### config.mk
export PLATFORM = ihp-sg13g2
export DESIGN_NAME = dram_ctrl_flat
export DESIGN_NICKNAME = d
export VERILOG_FILES = /design/src/rtl/wrap030_dram_pkg.sv /design/src/rtl/dram_ctrl_if.sv /design/src/rtl/dram_refresh_timer.sv /design/src/rtl/dram_ctrl.sv /design/src/flat_wrapper.sv
export SDC_FILE = /design/constraint.sdc
export NUM_CORES = 1
export LEC_CHECK = 0
export BUFFER_PORTS_ARGS = -buffer_cell sg13g2_buf_2
export CORE_MARGIN = 25
export CORE_UTILIZATION = 43
export DETAILED_ROUTE_END_ITERATION = 6
export GPL_TIMING_DRIVEN = 1
export PLACE_DENSITY = 0.75
export SLEW_MARGIN = 30
export SYNTH_ARGS = -nofsm -noshare
export SYNTH_HDL_FRONTEND = slang
export SYNTH_HIERARCHICAL = 1
export SYNTH_SLANG_ARGS = --single-unit
### constraint.sdc
create_clock -name sysClk -period 0.9 [get_ports sysClk]
set_input_delay 0 -clock sysClk [delete_from_list [all_inputs] [get_ports sysClk]]
set_output_delay 0 -clock sysClk [all_outputs]
set_load 0.02 [all_outputs]
### src/rtl/wrap030_dram_pkg.sv
// Shared types and helpers for the Wrap030 FPM DRAM controller.
// Imported by the controller RTL and by its testbench model.
package wrap030_dram_pkg;

    typedef enum logic [2:0] {
        sIDL,
        sROW,
        sCAS,
        sACK,
        sRF1,
        sRF2,
        sPRE
    } dram_state_t;

    // 68030 SIZ[1:0] encodings
    localparam logic [1:0] SIZ_LONG  = 2'b00;
    localparam logic [1:0] SIZ_BYTE  = 2'b01;
    localparam logic [1:0] SIZ_WORD  = 2'b10;
    localparam logic [1:0] SIZ_3BYTE = 2'b11;

    // Field order matches cpuAddr[22:0], so a plain cast splits it.
    typedef struct packed {
        logic       bank;
        logic [9:0] row;
        logic [9:0] col;
        logic [1:0] a10;
    } dram_addr_t;

    function automatic dram_addr_t split_addr(input logic [22:0] a);
        return dram_addr_t'(a);
    endfunction

    // Active-high byte-lane enables, bit 3 = D31:24. Reads always use all lanes.
    function automatic logic [3:0] lane_mask(input logic [1:0] siz, input logic [1:0] a10,
                                             input logic rwn);
        logic [3:0] m;
        m = 4'b1111;
        if (!rwn) begin
            case (a10)
                2'b00:
                    case (siz)
                        SIZ_BYTE:  m = 4'b1000;
                        SIZ_WORD:  m = 4'b1100;
                        SIZ_3BYTE: m = 4'b1110;
                        SIZ_LONG:  m = 4'b1111;
                        default:   m = 4'b1111;
                    endcase
                2'b01:
                    case (siz)
                        SIZ_BYTE: m = 4'b0100;
                        SIZ_WORD: m = 4'b0110;
                        default:  m = 4'b0111;
                    endcase
                2'b10:   m = (siz == SIZ_BYTE) ? 4'b0010 : 4'b0011;
                default: m = 4'b0001;
            endcase
        end
        return m;
    endfunction

endpackage

### src/rtl/dram_ctrl_if.sv
// CPU-side handshake between the Wrap030 bus controller and the DRAM controller.
interface dram_ctrl_if;
    logic        ramCEn;
    logic        cpuASn;
    logic        cpuRWn;
    logic [1:0]  cpuSIZ;
    logic [22:0] cpuAddr;
    logic        ramACKn;

    modport master (output ramCEn, cpuASn, cpuRWn, cpuSIZ, cpuAddr, input ramACKn);
    modport slave  (input ramCEn, cpuASn, cpuRWn, cpuSIZ, cpuAddr, output ramACKn);
endinterface

### src/rtl/dram_refresh_timer.sv
// Free-running refresh interval timer; raises refReq once per REFRESH_DIV clocks
// and holds it until the controller acknowledges. Missed intervals do not queue.
module dram_refresh_timer #(
    parameter int REFRESH_DIV = 390
) (
    input  logic sysClk,
    input  logic sysRESET,
    input  logic refAck,
    output logic refReq
);

    localparam int CW = (REFRESH_DIV > 1) ? $clog2(REFRESH_DIV) : 1;
    localparam logic [CW-1:0] RELOAD = CW'(REFRESH_DIV - 1);

    logic [CW-1:0] refCnt;

    // NOTE: registers take non-blocking assignments so every flop samples pre-edge values.
    always_ff @(posedge sysClk or posedge sysRESET) begin
        if (sysRESET) begin
            refCnt <= RELOAD;
            refReq <= 1'b0;
        end else if (refCnt == '0) begin
            // A new request wins over an acknowledge landing on the same edge.
            refCnt <= RELOAD;
            refReq <= 1'b1;
        end else begin
            refCnt <= refCnt - 1'b1;
            if (refAck) refReq <= 1'b0;
        end
    end

endmodule

### src/rtl/dram_ctrl.sv
// FPM DRAM controller behind the Wrap030 bus controller: two 32-bit banks,
// row/column multiplexing, per-lane CAS and CAS-before-RAS refresh.
module dram_ctrl
    import wrap030_dram_pkg::*;
#(
    parameter int REFRESH_DIV = 390,
    parameter int CAS_WAIT    = 1,
    parameter int PRECHARGE   = 2,
    parameter int REF_HOLD    = 2
) (
    input  logic       sysClk,
    input  logic       sysRESET,
    dram_ctrl_if.slave cpuBus,
    output logic [9:0] dramAddr,
    output logic [1:0] dramRASn,
    output logic [3:0] dramCASn,
    output logic       dramWEn
);

    localparam logic [2:0] CAS_LOAD  = 3'(CAS_WAIT);
    localparam logic [2:0] PRE_LOAD  = 3'(PRECHARGE);
    localparam logic [2:0] HOLD_LOAD = 3'(REF_HOLD);

    dram_state_t state, stateNext;
    logic [2:0]  waitCnt, cntNext;
    logic [9:0]  addrNext;
    logic [1:0]  rasNext;
    logic [3:0]  casNext;
    logic        weNext, ackNext;
    logic        refReq, refAck;
    logic        closeOut;
    logic        cpuGone, cntDone;
    dram_addr_t  cpuA;

    assign cpuA    = split_addr(cpuBus.cpuAddr);
    assign cpuGone = cpuBus.cpuASn;
    assign cntDone = (waitCnt == 3'd1);

    dram_refresh_timer #(
        .REFRESH_DIV(REFRESH_DIV)
    ) uRefresh (
        .sysClk  (sysClk),
        .sysRESET(sysRESET),
        .refAck  (refAck),
        .refReq  (refReq)
    );

    always_ff @(posedge sysClk or posedge sysRESET) begin
        if (sysRESET) state <= sIDL;
        else          state <= stateNext;
    end

    always_comb begin
        stateNext = state;
        case (state)
            sIDL: begin
                if (refReq)                                    stateNext = sRF1;
                else if (!cpuBus.ramCEn && !cpuBus.cpuASn)     stateNext = sROW;
            end
            sROW:    stateNext = cpuGone ? sPRE : sCAS;
            sCAS: begin
                if (cpuGone)      stateNext = sPRE;
                else if (cntDone) stateNext = sACK;
            end
            sACK:    if (cpuGone) stateNext = sPRE;
            sRF1:    stateNext = sRF2;
            sRF2:    if (cntDone) stateNext = sPRE;
            sPRE:    if (cntDone) stateNext = sIDL;
            default: stateNext = sIDL;
        endcase
    end

    // Next values for the registered pins; closeOut raises every strobe and starts precharge.
    always_comb begin
        // NOTE: every output gets a default first, so no path through the case infers a latch.
        addrNext = dramAddr;
        rasNext  = dramRASn;
        casNext  = dramCASn;
        weNext   = dramWEn;
        ackNext  = cpuBus.ramACKn;
        cntNext  = waitCnt;
        refAck   = 1'b0;
        closeOut = 1'b0;
        case (state)
            sIDL: begin
                if (refReq) begin
                    casNext = 4'h0;
                    refAck  = 1'b1;
                end else if (!cpuBus.ramCEn && !cpuBus.cpuASn) begin
                    addrNext = cpuA.row;
                    rasNext  = cpuA.bank ? 2'b01 : 2'b10;
                    weNext   = cpuBus.cpuRWn;
                end
            end
            sROW: begin
                if (cpuGone) closeOut = 1'b1;
                else begin
                    addrNext = cpuA.col;
                    casNext  = ~lane_mask(cpuBus.cpuSIZ, cpuA.a10, cpuBus.cpuRWn);
                    cntNext  = CAS_LOAD;
                end
            end
            sCAS: begin
                if (cpuGone)      closeOut = 1'b1;
                else if (cntDone) ackNext  = 1'b0;
                else              cntNext  = waitCnt - 3'd1;
            end
            sACK: closeOut = cpuGone;
            sRF1: begin
                rasNext = 2'b00;
                cntNext = HOLD_LOAD;
            end
            sRF2: begin
                if (cntDone) closeOut = 1'b1;
                else         cntNext  = waitCnt - 3'd1;
            end
            sPRE:    if (!cntDone) cntNext = waitCnt - 3'd1;
            default: ;
        endcase
        if (closeOut) begin
            rasNext = 2'b11;
            casNext = 4'hF;
            weNext  = 1'b1;
            ackNext = 1'b1;
            cntNext = PRE_LOAD;
        end
    end

    always_ff @(posedge sysClk or posedge sysRESET) begin
        if (sysRESET) begin
            dramAddr       <= '0;
            dramRASn       <= 2'b11;
            dramCASn       <= 4'hF;
            dramWEn        <= 1'b1;
            cpuBus.ramACKn <= 1'b1;
            waitCnt        <= '0;
        end else begin
            dramAddr       <= addrNext;
            dramRASn       <= rasNext;
            dramCASn       <= casNext;
            dramWEn        <= weNext;
            cpuBus.ramACKn <= ackNext;
            waitCnt        <= cntNext;
        end
    end

endmodule
### src/flat_wrapper.sv
// flat-port wrapper written by rule: the top's interface ports become plain ports
module dram_ctrl_flat import wrap030_dram_pkg::*;
#(
    parameter int REFRESH_DIV = 390,
    parameter int CAS_WAIT    = 1,
    parameter int PRECHARGE   = 2,
    parameter int REF_HOLD    = 2
)
  (sysClk, sysRESET, dramAddr, dramRASn, dramCASn, dramWEn, cpuBus_ramCEn, cpuBus_cpuASn, cpuBus_cpuRWn, cpuBus_cpuSIZ, cpuBus_cpuAddr, cpuBus_ramACKn);
  dram_ctrl_if cpuBus_i ();
  input  logic sysClk;
  input  logic sysRESET;
  output logic [9:0] dramAddr;
  output logic [1:0] dramRASn;
  output logic [3:0] dramCASn;
  output logic dramWEn;
  input wire logic [$bits(cpuBus_i.ramCEn)-1:0] cpuBus_ramCEn;
  input wire logic [$bits(cpuBus_i.cpuASn)-1:0] cpuBus_cpuASn;
  input wire logic [$bits(cpuBus_i.cpuRWn)-1:0] cpuBus_cpuRWn;
  input wire logic [$bits(cpuBus_i.cpuSIZ)-1:0] cpuBus_cpuSIZ;
  input wire logic [$bits(cpuBus_i.cpuAddr)-1:0] cpuBus_cpuAddr;
  output wire logic [$bits(cpuBus_i.ramACKn)-1:0] cpuBus_ramACKn;
  assign cpuBus_i.ramCEn = cpuBus_ramCEn;
  assign cpuBus_i.cpuASn = cpuBus_cpuASn;
  assign cpuBus_i.cpuRWn = cpuBus_cpuRWn;
  assign cpuBus_i.cpuSIZ = cpuBus_cpuSIZ;
  assign cpuBus_i.cpuAddr = cpuBus_cpuAddr;
  assign cpuBus_ramACKn = cpuBus_i.ramACKn;
  dram_ctrl #(.REFRESH_DIV(REFRESH_DIV), .CAS_WAIT(CAS_WAIT), .PRECHARGE(PRECHARGE), .REF_HOLD(REF_HOLD)) u_core (.sysClk(sysClk), .sysRESET(sysRESET), .cpuBus(cpuBus_i), .dramAddr(dramAddr), .dramRASn(dramRASn), .dramCASn(dramCASn), .dramWEn(dramWEn));
endmodule
; ---- Word level (Yosys, flattened, before mapping)
; Cells that the tools add are included.
[totals]
ff_bits = 34
input_bits = 30
output_inout_bits = 18
wordCells = 114
[classes]
addsub = 2
n_eq_ne = 27
mux = 50
bitwise = 1
reduce_logical = 25
[op_table]
columns = cell, count
row1 = $mux 3, 12
row2 = $mux 10, 3
row3 = $mux 4, 6
row4 = $pmux 3 s7, 1
row5 = $pmux 10 s2, 1
row6 = $ne 3x2->1 const B, 6
row7 = $pmux 4 s4, 1
row8 = $mux 1, 15
row9 = $reduce_and 3->1, 5
row10 = $pmux 3 s4, 1
row11 = $pmux 4 s3, 1
row12 = $reduce_bool 2->1, 6
row13 = $ne 2x1->1 const B, 5
row14 = $eq 3x3->1 const B, 3
row15 = $logic_not 9->1, 1
row16 = $mux 9, 1
row17 = $sub 9x1->9 const B, 1
row18 = $mux 2, 4
row19 = $pmux 2 s2, 2
row20 = $pmux 4 s2, 1
row21 = $eq 2x2->1 const B, 3
row22 = $eq 3x1->1 const B, 2
row23 = $eq 3x2->1 const B, 2
row24 = $ne 2x2->1 const B, 3
row25 = other kinds (14), 19

; ---- Depth between registers and ports, before layout
; Gate-level depths: netlist (run 1).
[depth]
ltp_word = 10
mapped_depth = 6
ltp_nobuf = 5

; ---- By module
; The synthesis (run 1) kept the hierarchy.
[by_module_without_submodules]
columns = mod, instances, cells_each, area_per_inst_um2, seq_area_each_um2
row1 = dram_ctrl, 1, 165, 2661.6, 1175.7
row2 = dram_refresh_timer, 1, 38, 818.3, 489.9

; ---- Worst setup path after synthesis (run 1)
; No wires, ideal clock.
[synth_path]
path_kind = register to register
startpoint = reg u_core.state[2]
endpoint = reg u_core.dramCASn[0]
setup_time_ns = 0.119
arrival_ns = 0.782
required_ns = 0.781
path_slack_ns = -0.001
stages_incl_launch_ff = 7
n_path_buf = 1
period_less_slack_ns = 0.901
cell_sequence = dfrbpq_1 > nor2_2 > nand2_2 > buf_8 > nor3_2 > a21oi_1 > a21o_1
[synth_via]
elab_chain_cells = 5
word_cells_on_any_way = 13
cone_classes = 6 x eq/ne / 3 x mux / 4 x reduce/logical
[synth_rtl]
columns = element, line
row1 = "start, declared", dram_ctrl.sv:24  ; dram_state_t state, stateNext;
row2 = "start signal, assigned", dram_ctrl.sv:49  ; if (sysRESET) state <= sIDL;
row3 = "start signal, assigned", dram_ctrl.sv:50  ; else state <= stateNext;
row4 = $eq 3x1->1 or $eq 3x2->1 (tied branches), dram_ctrl.sv:84  ; case (state)
row5 = $reduce_or 2->1 (no source line), n/a
row6 = $pmux 1 s3, dram_ctrl.sv:84
row7 = $ne 3x2->1 (no source line) or $reduce_bool 3->1 (tied branches), n/a
row8 = $reduce_and 3->1 (no source line), n/a
row9 = "end signal, assigned", dram_ctrl.sv:140  ; dramCASn <= casNext;
row10 = "end, declared", dram_ctrl.sv:16  ; output logic [3:0] dramCASn,
; Parallel ways exist; a longest one is shown, timed or not.
; A chain may end at the register's enable or synchronous reset.

; ---- Worst setup path after layout (run 1)
[layout_path]
startpoint = reg u_core.state[2]
endpoint = reg u_core.dramAddr[1]
[layout_via]
elab_chain_cells = 3
word_cells_on_any_way = 8
cone_classes = 4 x eq/ne / 1 x mux / 3 x reduce/logical
[layout_rtl]
columns = element, line
row1 = $eq 3x1->1 or $logic_not 3->1 (tied branches), dram_ctrl.sv:84
row2 = "$ne 2x2->1 (no source line), or another cell as far along", n/a
row3 = $reduce_and 4->1 (no source line), n/a
row4 = "end signal, assigned", dram_ctrl.sv:138  ; dramAddr <= addrNext;
row5 = "end, declared", dram_ctrl.sv:14  ; output logic [9:0] dramAddr,
; Parallel ways exist; a longest one is shown, timed or not.

==> results of run 1 <==
==> cells by family after synthesis <==
logic type      count (synthesis)  synth area share, %
simple gates                   71                 19.2
xor+xnor                        5                 2.09
buf+inv                        24                 5.58
mux                            24                 12.5
flops                          34                 47.9
compound gates                 45                 12.7
==> power breakdown <==
| part | switching, mW | internal, mW |
|---|---|---|
| Sequential | 0.201 | 2.76 |
| Combinational | 1.36 | 1.40 |
| Clock | 0.367 | 0.386 |
| Total | 1.92 | 4.55 |
==> worst max-delay path: cells and delay by family (launching register included) <==
family | cells | cell delay, ps
flops | 1 | 200
buf+inv | 2 | 210
simple gates | 2 | 80
mux | 2 | 310
==> area by class of cell <==
class | count | area share, %
inverters | 16 | 1.92
repair buffers | 98 | 20.4
flip-flops and latches | 34 | 36.9
clock inverters | 6 | 0.720
multi-input cells | 145 | 37.1
clock buffers | 9 | 2.88
==> stage by stage <==
| step | setup WS (ps) | utilization (%) |
|---|---|---|
| after floorplan | 2.46 | - |
| after global placement | -29.9 | 53.7 |
| after detailed placement | -40.9 | 53.7 |
| after CTS | -3.40 | 56.6 |
| after global routing | -69.0 | 58.5 |
| final | -13.6 | 58.5 |
==> worst paths after layout <==
path                                            from                        end  slack (ps)
setup / recovery                     u_core/state[2]         u_core/dramAddr[1]         -10
hold / removal                    cpuBus_cpuAddr[22]         u_core/dramRASn[0]          40
setup reg to reg                     u_core/state[2]         u_core/dramAddr[1]         -10
hold reg to reg            u_core/uRefresh/refCnt[0]  u_core/uRefresh/refCnt[0]         280
max in group asynchronous                   sysRESET         u_core/dramAddr[9]         200
min in group asynchronous                   sysRESET  u_core/uRefresh/refCnt[2]         390
==> metal layers <==
metal	global-route usage [%]	vias to the layer above
Metal5	0	-
Metal4	0	0
Metal3	9.19	35
Metal2	11.5	818
Metal1	-	928
==> state kept, by name, summed over array words and instances (netlist names) <==
name / flops
u_core/uRefresh/refCnt: 9
u_core/dramAddr: 10
u_core/state: 3
u_core/waitCnt: 3
u_core/dramRASn: 2
u_core/uRefresh/refReq: 1
u_core/dramWEn: 1
u_core/cpuBus.ramACKn: 1
u_core/dramCASn: 4
==> cell usage after synthesis <==
cell and n:
sg13g2_nand3_1 5, sg13g2_nor3_2 2, sg13g2_dfrbpq_1 34, sg13g2_nand2_1 11, sg13g2_a21oi_1 17, sg13g2_nor3_1 7, sg13g2_nand2b_1 14, sg13g2_buf_1 1
sg13g2_o21ai_1 18, sg13g2_mux2_1 24, sg13g2_nor2b_2 1, sg13g2_a22oi_1 2, sg13g2_or3_1 1, sg13g2_nor4_2 2, sg13g2_xor2_1 3, sg13g2_or2_1 2
sg13g2_and2_1 1, sg13g2_buf_4 4, sg13g2_buf_8 1, sg13g2_inv_1 16, sg13g2_or2_2 1, sg13g2_nor2_2 2, sg13g2_nand3b_1 3, sg13g2_xnor2_1 2
sg13g2_buf_2 2, sg13g2_a221oi_1 1, sg13g2_nand2_2 1, sg13g2_nor4_1 1, sg13g2_nor2b_1 5, sg13g2_nor2_1 12, sg13g2_a21o_1 7
==> repair_timing <==
item,4_1_cts,5_1_grt
endpoints found under the setup margin,10,22
setup buffers,4,5
hold buffers,0,1
hold endpoints to repair,0,1
pin swaps,5,20
gates resized for setup,9,21
==> placed cells by master, fill, tap and decap left out, drive strengths merged <==
master	instances
nor3	9
xnor2	2
nand2	12
nor2	14
a21oi	17
nor4	3
o21ai	18
dfrbpq	34
and2	1
nor2b	6
a21o	7
nand3	5
nand3b	3
inv	22
a221oi	1
or2	3
nand2b	14
buf	106
dlygate4sd3	1
mux2	24
a22oi	2
xor2	3
or3	1
==> summary.txt, run 1 <==
==================================================================================
Share of the clock period used by the worst path ....................         102%
Synthesized area ....................................................    3480 um^2
Syn. warnings .......................................................            5
Type of element launching the critical path .........................         flop
Cells along the critical path ....................................... buf_2 > nor2_2 > nand2_2 > buf_4 > mux2_1 > mux2_1
Final slew viol count ...............................................            0
Area taken by multi-input logic gates ...............................    1680 um^2
Count of buffers inserted at the top-level ports ....................           47
Floorplan Core Area .................................................    7760 um^2
Worst-path clk slew .................................................        40 ps
Worst hold slack ....................................................      38.8 ps
Wire length on Metal2 ...............................................      3530 um
Maximum clock frequency .............................................     1.09 GHz
Detailed Route Iter0 Violations .....................................          114
Layout overhead on the synthesized area .............................        30.4%
H-tree depth ........................................................            3
Max rail drop VDD ...................................................      9340 uV
Wire length per cell after detailed routing .........................      24.0 um
Gp weighted congestion ..............................................        0.563
Die Area ............................................................   19600 um^2
Share of cells above drive strength 1 ...............................        33.8%
Cell leakage power ..................................................       226 nW
Number of max-fanout violations in the final report .................            0
Worst slew margin relative to its limit .............................        91.9%
Worst path slowest cell ............................................. sg13g2_dfrbpq_2
Kind of critical path ...............................................   reg -> reg
Register Area .......................................................    1680 um^2
Filler cell count in the final layout ...............................          437
Drt via density .....................................................         5.78
Fin area ............................................................    4540 um^2
Number of buffers created by CTS ....................................            9
Hpwl dp .............................................................      5690 um
Status .............................................................. finished with violations
Via count of the routed design ......................................         1781
Yosys top cell area share ...........................................        47.9%
DRC .................................................................            0
Number of max-cap violations ........................................            0
CTS tree ............................................................        built
Effective utilization at floorplan ..................................        44.8%
Sum of routed wire length over all layers ...........................      7390 um
First-pass GRT wire length ..........................................     11000 um
Number of antenna diodes ............................................            0
Standard-cell row count .............................................           23
Kind of path behind the tightest hold check .........................    in -> reg
Hold Vio Cnt, Final .................................................            0
Post-synthesis net count ............................................          233
Post-Route Skew .....................................................      8.69 ps
Shortest clock period the worst path allows after layout ............       914 ps
Cell type with the largest total area after synthesis ............... sg13g2_dfrbpq_1
Cell count of the worst reg-to-reg path .............................            6
Inserted tap cell count .............................................            0
Cell area reported after detailed placement .........................    4170 um^2
Hold Crit Depth .....................................................            4
Highest metal layer used by the detailed router .....................       Metal4
Initial antenna violation count .....................................            0
Die width ...........................................................       140 um
Remaining number of nets flagged by the antenna check after routing .            0
Worst Setup End Kind ................................................         flop
Routed wl Metal3 ....................................................      3690 um
Critical path data arrival time .....................................      1020 ps
Root buffer selected by CTS ......................................... sg13g2_buf_4
Post-synthesis sequential area ratio ................................        47.9%
Metal4 Wirelength ...................................................       167 um
Final Setup Violations ..............................................            1
Crit path required time .............................................      1010 ps
Placed Cells ........................................................          284
Failing checks ...................................................... negative setup slack
Mean instance size in the synthesized netlist .......................    17.1 um^2
Setup slack after layout ............................................     -13.6 ps
Critical Path Most Common Cell ...................................... sg13g2_mux2_1
Total power draw ....................................................      6.47 mW
Global-route total usage across every layer .........................        5.12%
Unique cell type count in the Yosys netlist .........................           31
Clock latency of the later-clocked register in the worst-skew pair ..       230 ps
Number of top-level pins ............................................           48
Final cell count without fillers ....................................          308
Max clock buf depth .................................................            2
Largest fanout of any net on the critical path ......................            7
Pin count of the biggest net entering global routing ................            9
Die Y-Extent ........................................................       140 um
Overflow left after global routing ..................................            0
Setup total negative slack ..........................................     -13.6 ps
Largest cells by area after synthesis ............................... sg13g2_dfrbpq_1 (48%), sg13g2_mux2_1 (13%), sg13g2_o21ai_1 (4.7%)
Synthesized netlist cell count ......................................          203
Largest incremental delay on the critical path ......................       200 ps
Worst slew pin tran .................................................       204 ps
Power density cells ................................................. 1430 nW/um^2
Number of global-route vias before repair ...........................         1758
Count of TritonRoute iterations in the first routing pass ...........            4
RSZ-0062 raised after global routing ................................          yes
Total of flip-flops plus latches after synthesis ....................           34
Final net count .....................................................          334
Clock tree sinks ....................................................           34
==================================================================================
Power figures use the tool's default switching activity.
==> inputs of run 2 (changes only) <==
--- a/config.mk
+++ b/config.mk
@@ -6,11 +6,11 @@
 export NUM_CORES = 1
 export LEC_CHECK = 0
 export BUFFER_PORTS_ARGS = -buffer_cell sg13g2_buf_2
-export CORE_MARGIN = 25
+export CORE_MARGIN = 35
 export CORE_UTILIZATION = 43
 export DETAILED_ROUTE_END_ITERATION = 6
 export GPL_TIMING_DRIVEN = 1
-export PLACE_DENSITY = 0.75
+export PLACE_DENSITY = 0.72
 export SLEW_MARGIN = 30
 export SYNTH_ARGS = -nofsm -noshare
 export SYNTH_HDL_FRONTEND = slang
==> constraint.sdc (replaced) <==
create_clock -name sysClk -period 0.98 [get_ports sysClk]
set_input_delay 0 -clock sysClk [delete_from_list [all_inputs] [get_ports sysClk]]
set_output_delay 0 -clock sysClk [all_outputs]
set_load 0.02 [all_outputs]
==> run 2 against run 1 <==
Fmax shrank 0.20%. Largest power group unchanged. The run now ends clean. Largest cell class is now flip-flops and latches. First-iteration DRC count shrank 42%. Clock skew shrank 3.0 ps. Final cell count shrank 6.2%. Non-clock buffer count shrank 19. Hold slack lost 13 ps. Combinational power shrank 21%. Wire length shrank 0.27%. Global-route usage shrank 1.2 points. Critical path type unchanged. Flip-flop and latch count is the same. Utilization shrank 3.7 points.
==> summary.txt, run 2 (synthesis gave the netlist of run 1 again) <==
==================================================================================
Top cell family by delay on the critical path ....................... compound AO/OA/AOI/OAI gates
CP bufs+invs ........................................................            2
Largest Register .................................................... u_core/dramAddr
Status .............................................................. finished, final reports clean
Gp weighted congestion ..............................................        0.554
Internal power contribution .........................................      3.96 mW
Number of max-cap violations ........................................            0
Worst slew margin relative to its limit .............................        90.7%
Critical Path Most Common Cell ...................................... sg13g2_o21ai_1
Combinational power share ...........................................        38.9%
Number of antenna diodes ............................................            0
Setup total negative slack ..........................................         0 ps
Die width ...........................................................       160 um
Clock tree sinks ....................................................           34
Effective utilization at floorplan ..................................        44.6%
Cells along the critical path ....................................... buf_2 > buf_1 > xnor2_1 > o21ai_1 > o21ai_1 > a21o_1
Kind of critical path ...............................................   reg -> reg
Final net count .....................................................          315
Inserted tap cell count .............................................            0
Clock latency of the later-clocked register in the worst-skew pair ..       230 ps
Most common cell after layout, fill and taps aside .................. sg13g2_buf_2
Count of buffers inserted at the top-level ports ....................           47
Die Area ............................................................   25600 um^2
Leading cell types in the layout, fill and taps excluded ............ sg13g2_buf_2 (58), sg13g2_dfrbpq_1 (30), sg13g2_mux2_1 (24), sg13g2_inv_1 (22)
Number of max-fanout violations in the final report .................            0
Hpwl dp .............................................................      6120 um
Final Setup Violations ..............................................            0
Via count of the routed design ......................................         1707
Hold Vio Cnt, Final .................................................            0
Post-Route Skew .....................................................      5.73 ps
Root buffer selected by CTS ......................................... sg13g2_buf_4
Sum of routed wire length over all layers ...........................      7370 um
Net switching power figure ..........................................      1.68 mW
Detailed Route Iter0 Violations .....................................           66
Worst-path clk slew .................................................        40 ps
H-tree depth ........................................................            3
Critical path data arrival time .....................................      1030 ps
Shortest clock period the worst path allows after layout ............       915 ps
Number of top-level pins ............................................           48
FF-to-FF setup slack ................................................        60 ps
Drt via density .....................................................         5.91
Overflow left after global routing ..................................            0
Max clock buf depth .................................................            2
Worst Setup End Kind ................................................         flop
First-pass GRT wire length ..........................................     11200 um
Remaining number of nets flagged by the antenna check after routing .            0
Initial antenna violation count .....................................            0
Max rail drop VDD ...................................................      7190 uV
Max FFs per register ................................................           10
DRC .................................................................            0
Maximum clock frequency .............................................     1.09 GHz
Largest fanout of any net on the critical path ......................            5
Power density cells ................................................. 1320 nW/um^2
Number of buffers created by CTS ....................................            9
Count of TritonRoute iterations in the first routing pass ...........            4
Final slew viol count ...............................................            0
Global-route track usage on Metal2 ..................................        8.89%
Metal4 GRT Util .....................................................           0%
Largest registers ................................................... u_core/dramAddr x10, u_core/uRefresh/refCnt x9, u_core/dramCASn x4
Clock share of power ................................................        12.5%
Share of the clock period used by the worst path ....................        93.4%
Worst slew pin tran .................................................       234 ps
Sw frac .............................................................        29.8%
Pin count of the biggest net entering global routing ................            9
Global-route total usage across every layer .........................        3.90%
CTS tree ............................................................        built
Metal3 demand-to-capacity share in global routing ...................        6.88%
Layout overhead on the synthesized area .............................        22.7%
Wire length per cell after detailed routing .........................      25.5 um
Busiest layer in global routing .....................................       Metal2
Share of cells above drive strength 1 ...............................        30.1%
Power share of the sequential group .................................        48.6%
Crit path required time .............................................      1100 ps
Die Y-Extent ........................................................       160 um
Worst path slowest cell ............................................. sg13g2_dfrbpq_2
Number of global-route vias before repair ...........................         1720
RSZ-0062 raised after global routing ................................           no
Standard-cell row count .............................................           23
Worst hold slack ....................................................      25.4 ps
Type of element launching the critical path .........................         flop
Cell leakage power ..................................................       244 nW
Largest incremental delay on the critical path ......................       210 ps
Floorplan Core Area .................................................    7800 um^2
Kind of path behind the tightest hold check .........................    in -> reg
==================================================================================
## run 2: layer usage
layer | wire length, um | vias up
Metal5 | 0 | -
Metal4 | 197 | 0
Metal3 | 3650 | 43
Metal2 | 3530 | 777
Metal1 | - | 887
## run 2: worst paths after layout
path / cells past startpoint / to / startpoint
hold / removal: 3 / u_core/dramWEn / cpuBus_cpuRWn
min in group asynchronous: 2 / u_core/uRefresh/refCnt[5] / sysRESET
setup / recovery: 6 / u_core/waitCnt[1] / u_core/state[1]
max in group asynchronous: 3 / u_core/dramAddr[0] / sysRESET
hold reg to reg: 1 / u_core/uRefresh/refCnt[2] / u_core/uRefresh/refCnt[2]
setup reg to reg: 6 / u_core/waitCnt[1] / u_core/state[1]
## run 2: power by group through the flow
stage / Clock [mW] / Sequential, mW / Combinational, mW
after CTS: 0.716 / 2.73 / 2.18
after floorplan: 0 / 2.79 / 1.31
after global routing: 0.778 / 2.79 / 2.39
after global placement: 0 / 2.73 / 2.09
final: 0.703 / 2.74 / 2.19
after detailed placement: 0 / 2.75 / 2.13
## run 2: layout make-up
cell class,count,area [um^2]
Inverter,16,87.1
Fill cell,452,3530
Multi-Input combinational cell,145,1640
Clock buffer,9,131
Timing Repair Buffer,79,709
Sequential cell,34,1670
Clock inverter,6,32.7
## run 2: tightest hold or removal path: stages
cell           delay, ps
sg13g2_buf_2          90
sg13g2_mux2_1        110
sg13g2_nor2_1         30
## run 2: what timing repair did
item                                   CTS  global route
setup buffers                            1             0
setup endpoints to repair                9            21
hold buffers                             0             0
endpoints found under the hold margin    0             0
gates resized for setup                  3            11
pin swaps                                1             1
## run 2: through the flow
step | instance area [um^2] | power [mW] | utilization (%) | instances | setup WS, ps
after floorplan | 3480 | 4.10 | - | 203 | 78.6
after global placement | 4050 | 4.83 | 51.9 | 273 | 0.216
after detailed placement | 4050 | 4.88 | 51.9 | 273 | -24.2
after CTS | 4240 | 5.63 | 54.3 | 289 | 2.17
after global routing | 4270 | 5.96 | 54.7 | 289 | 0.818
final | 4270 | 5.63 | 54.7 | 289 | 64.5
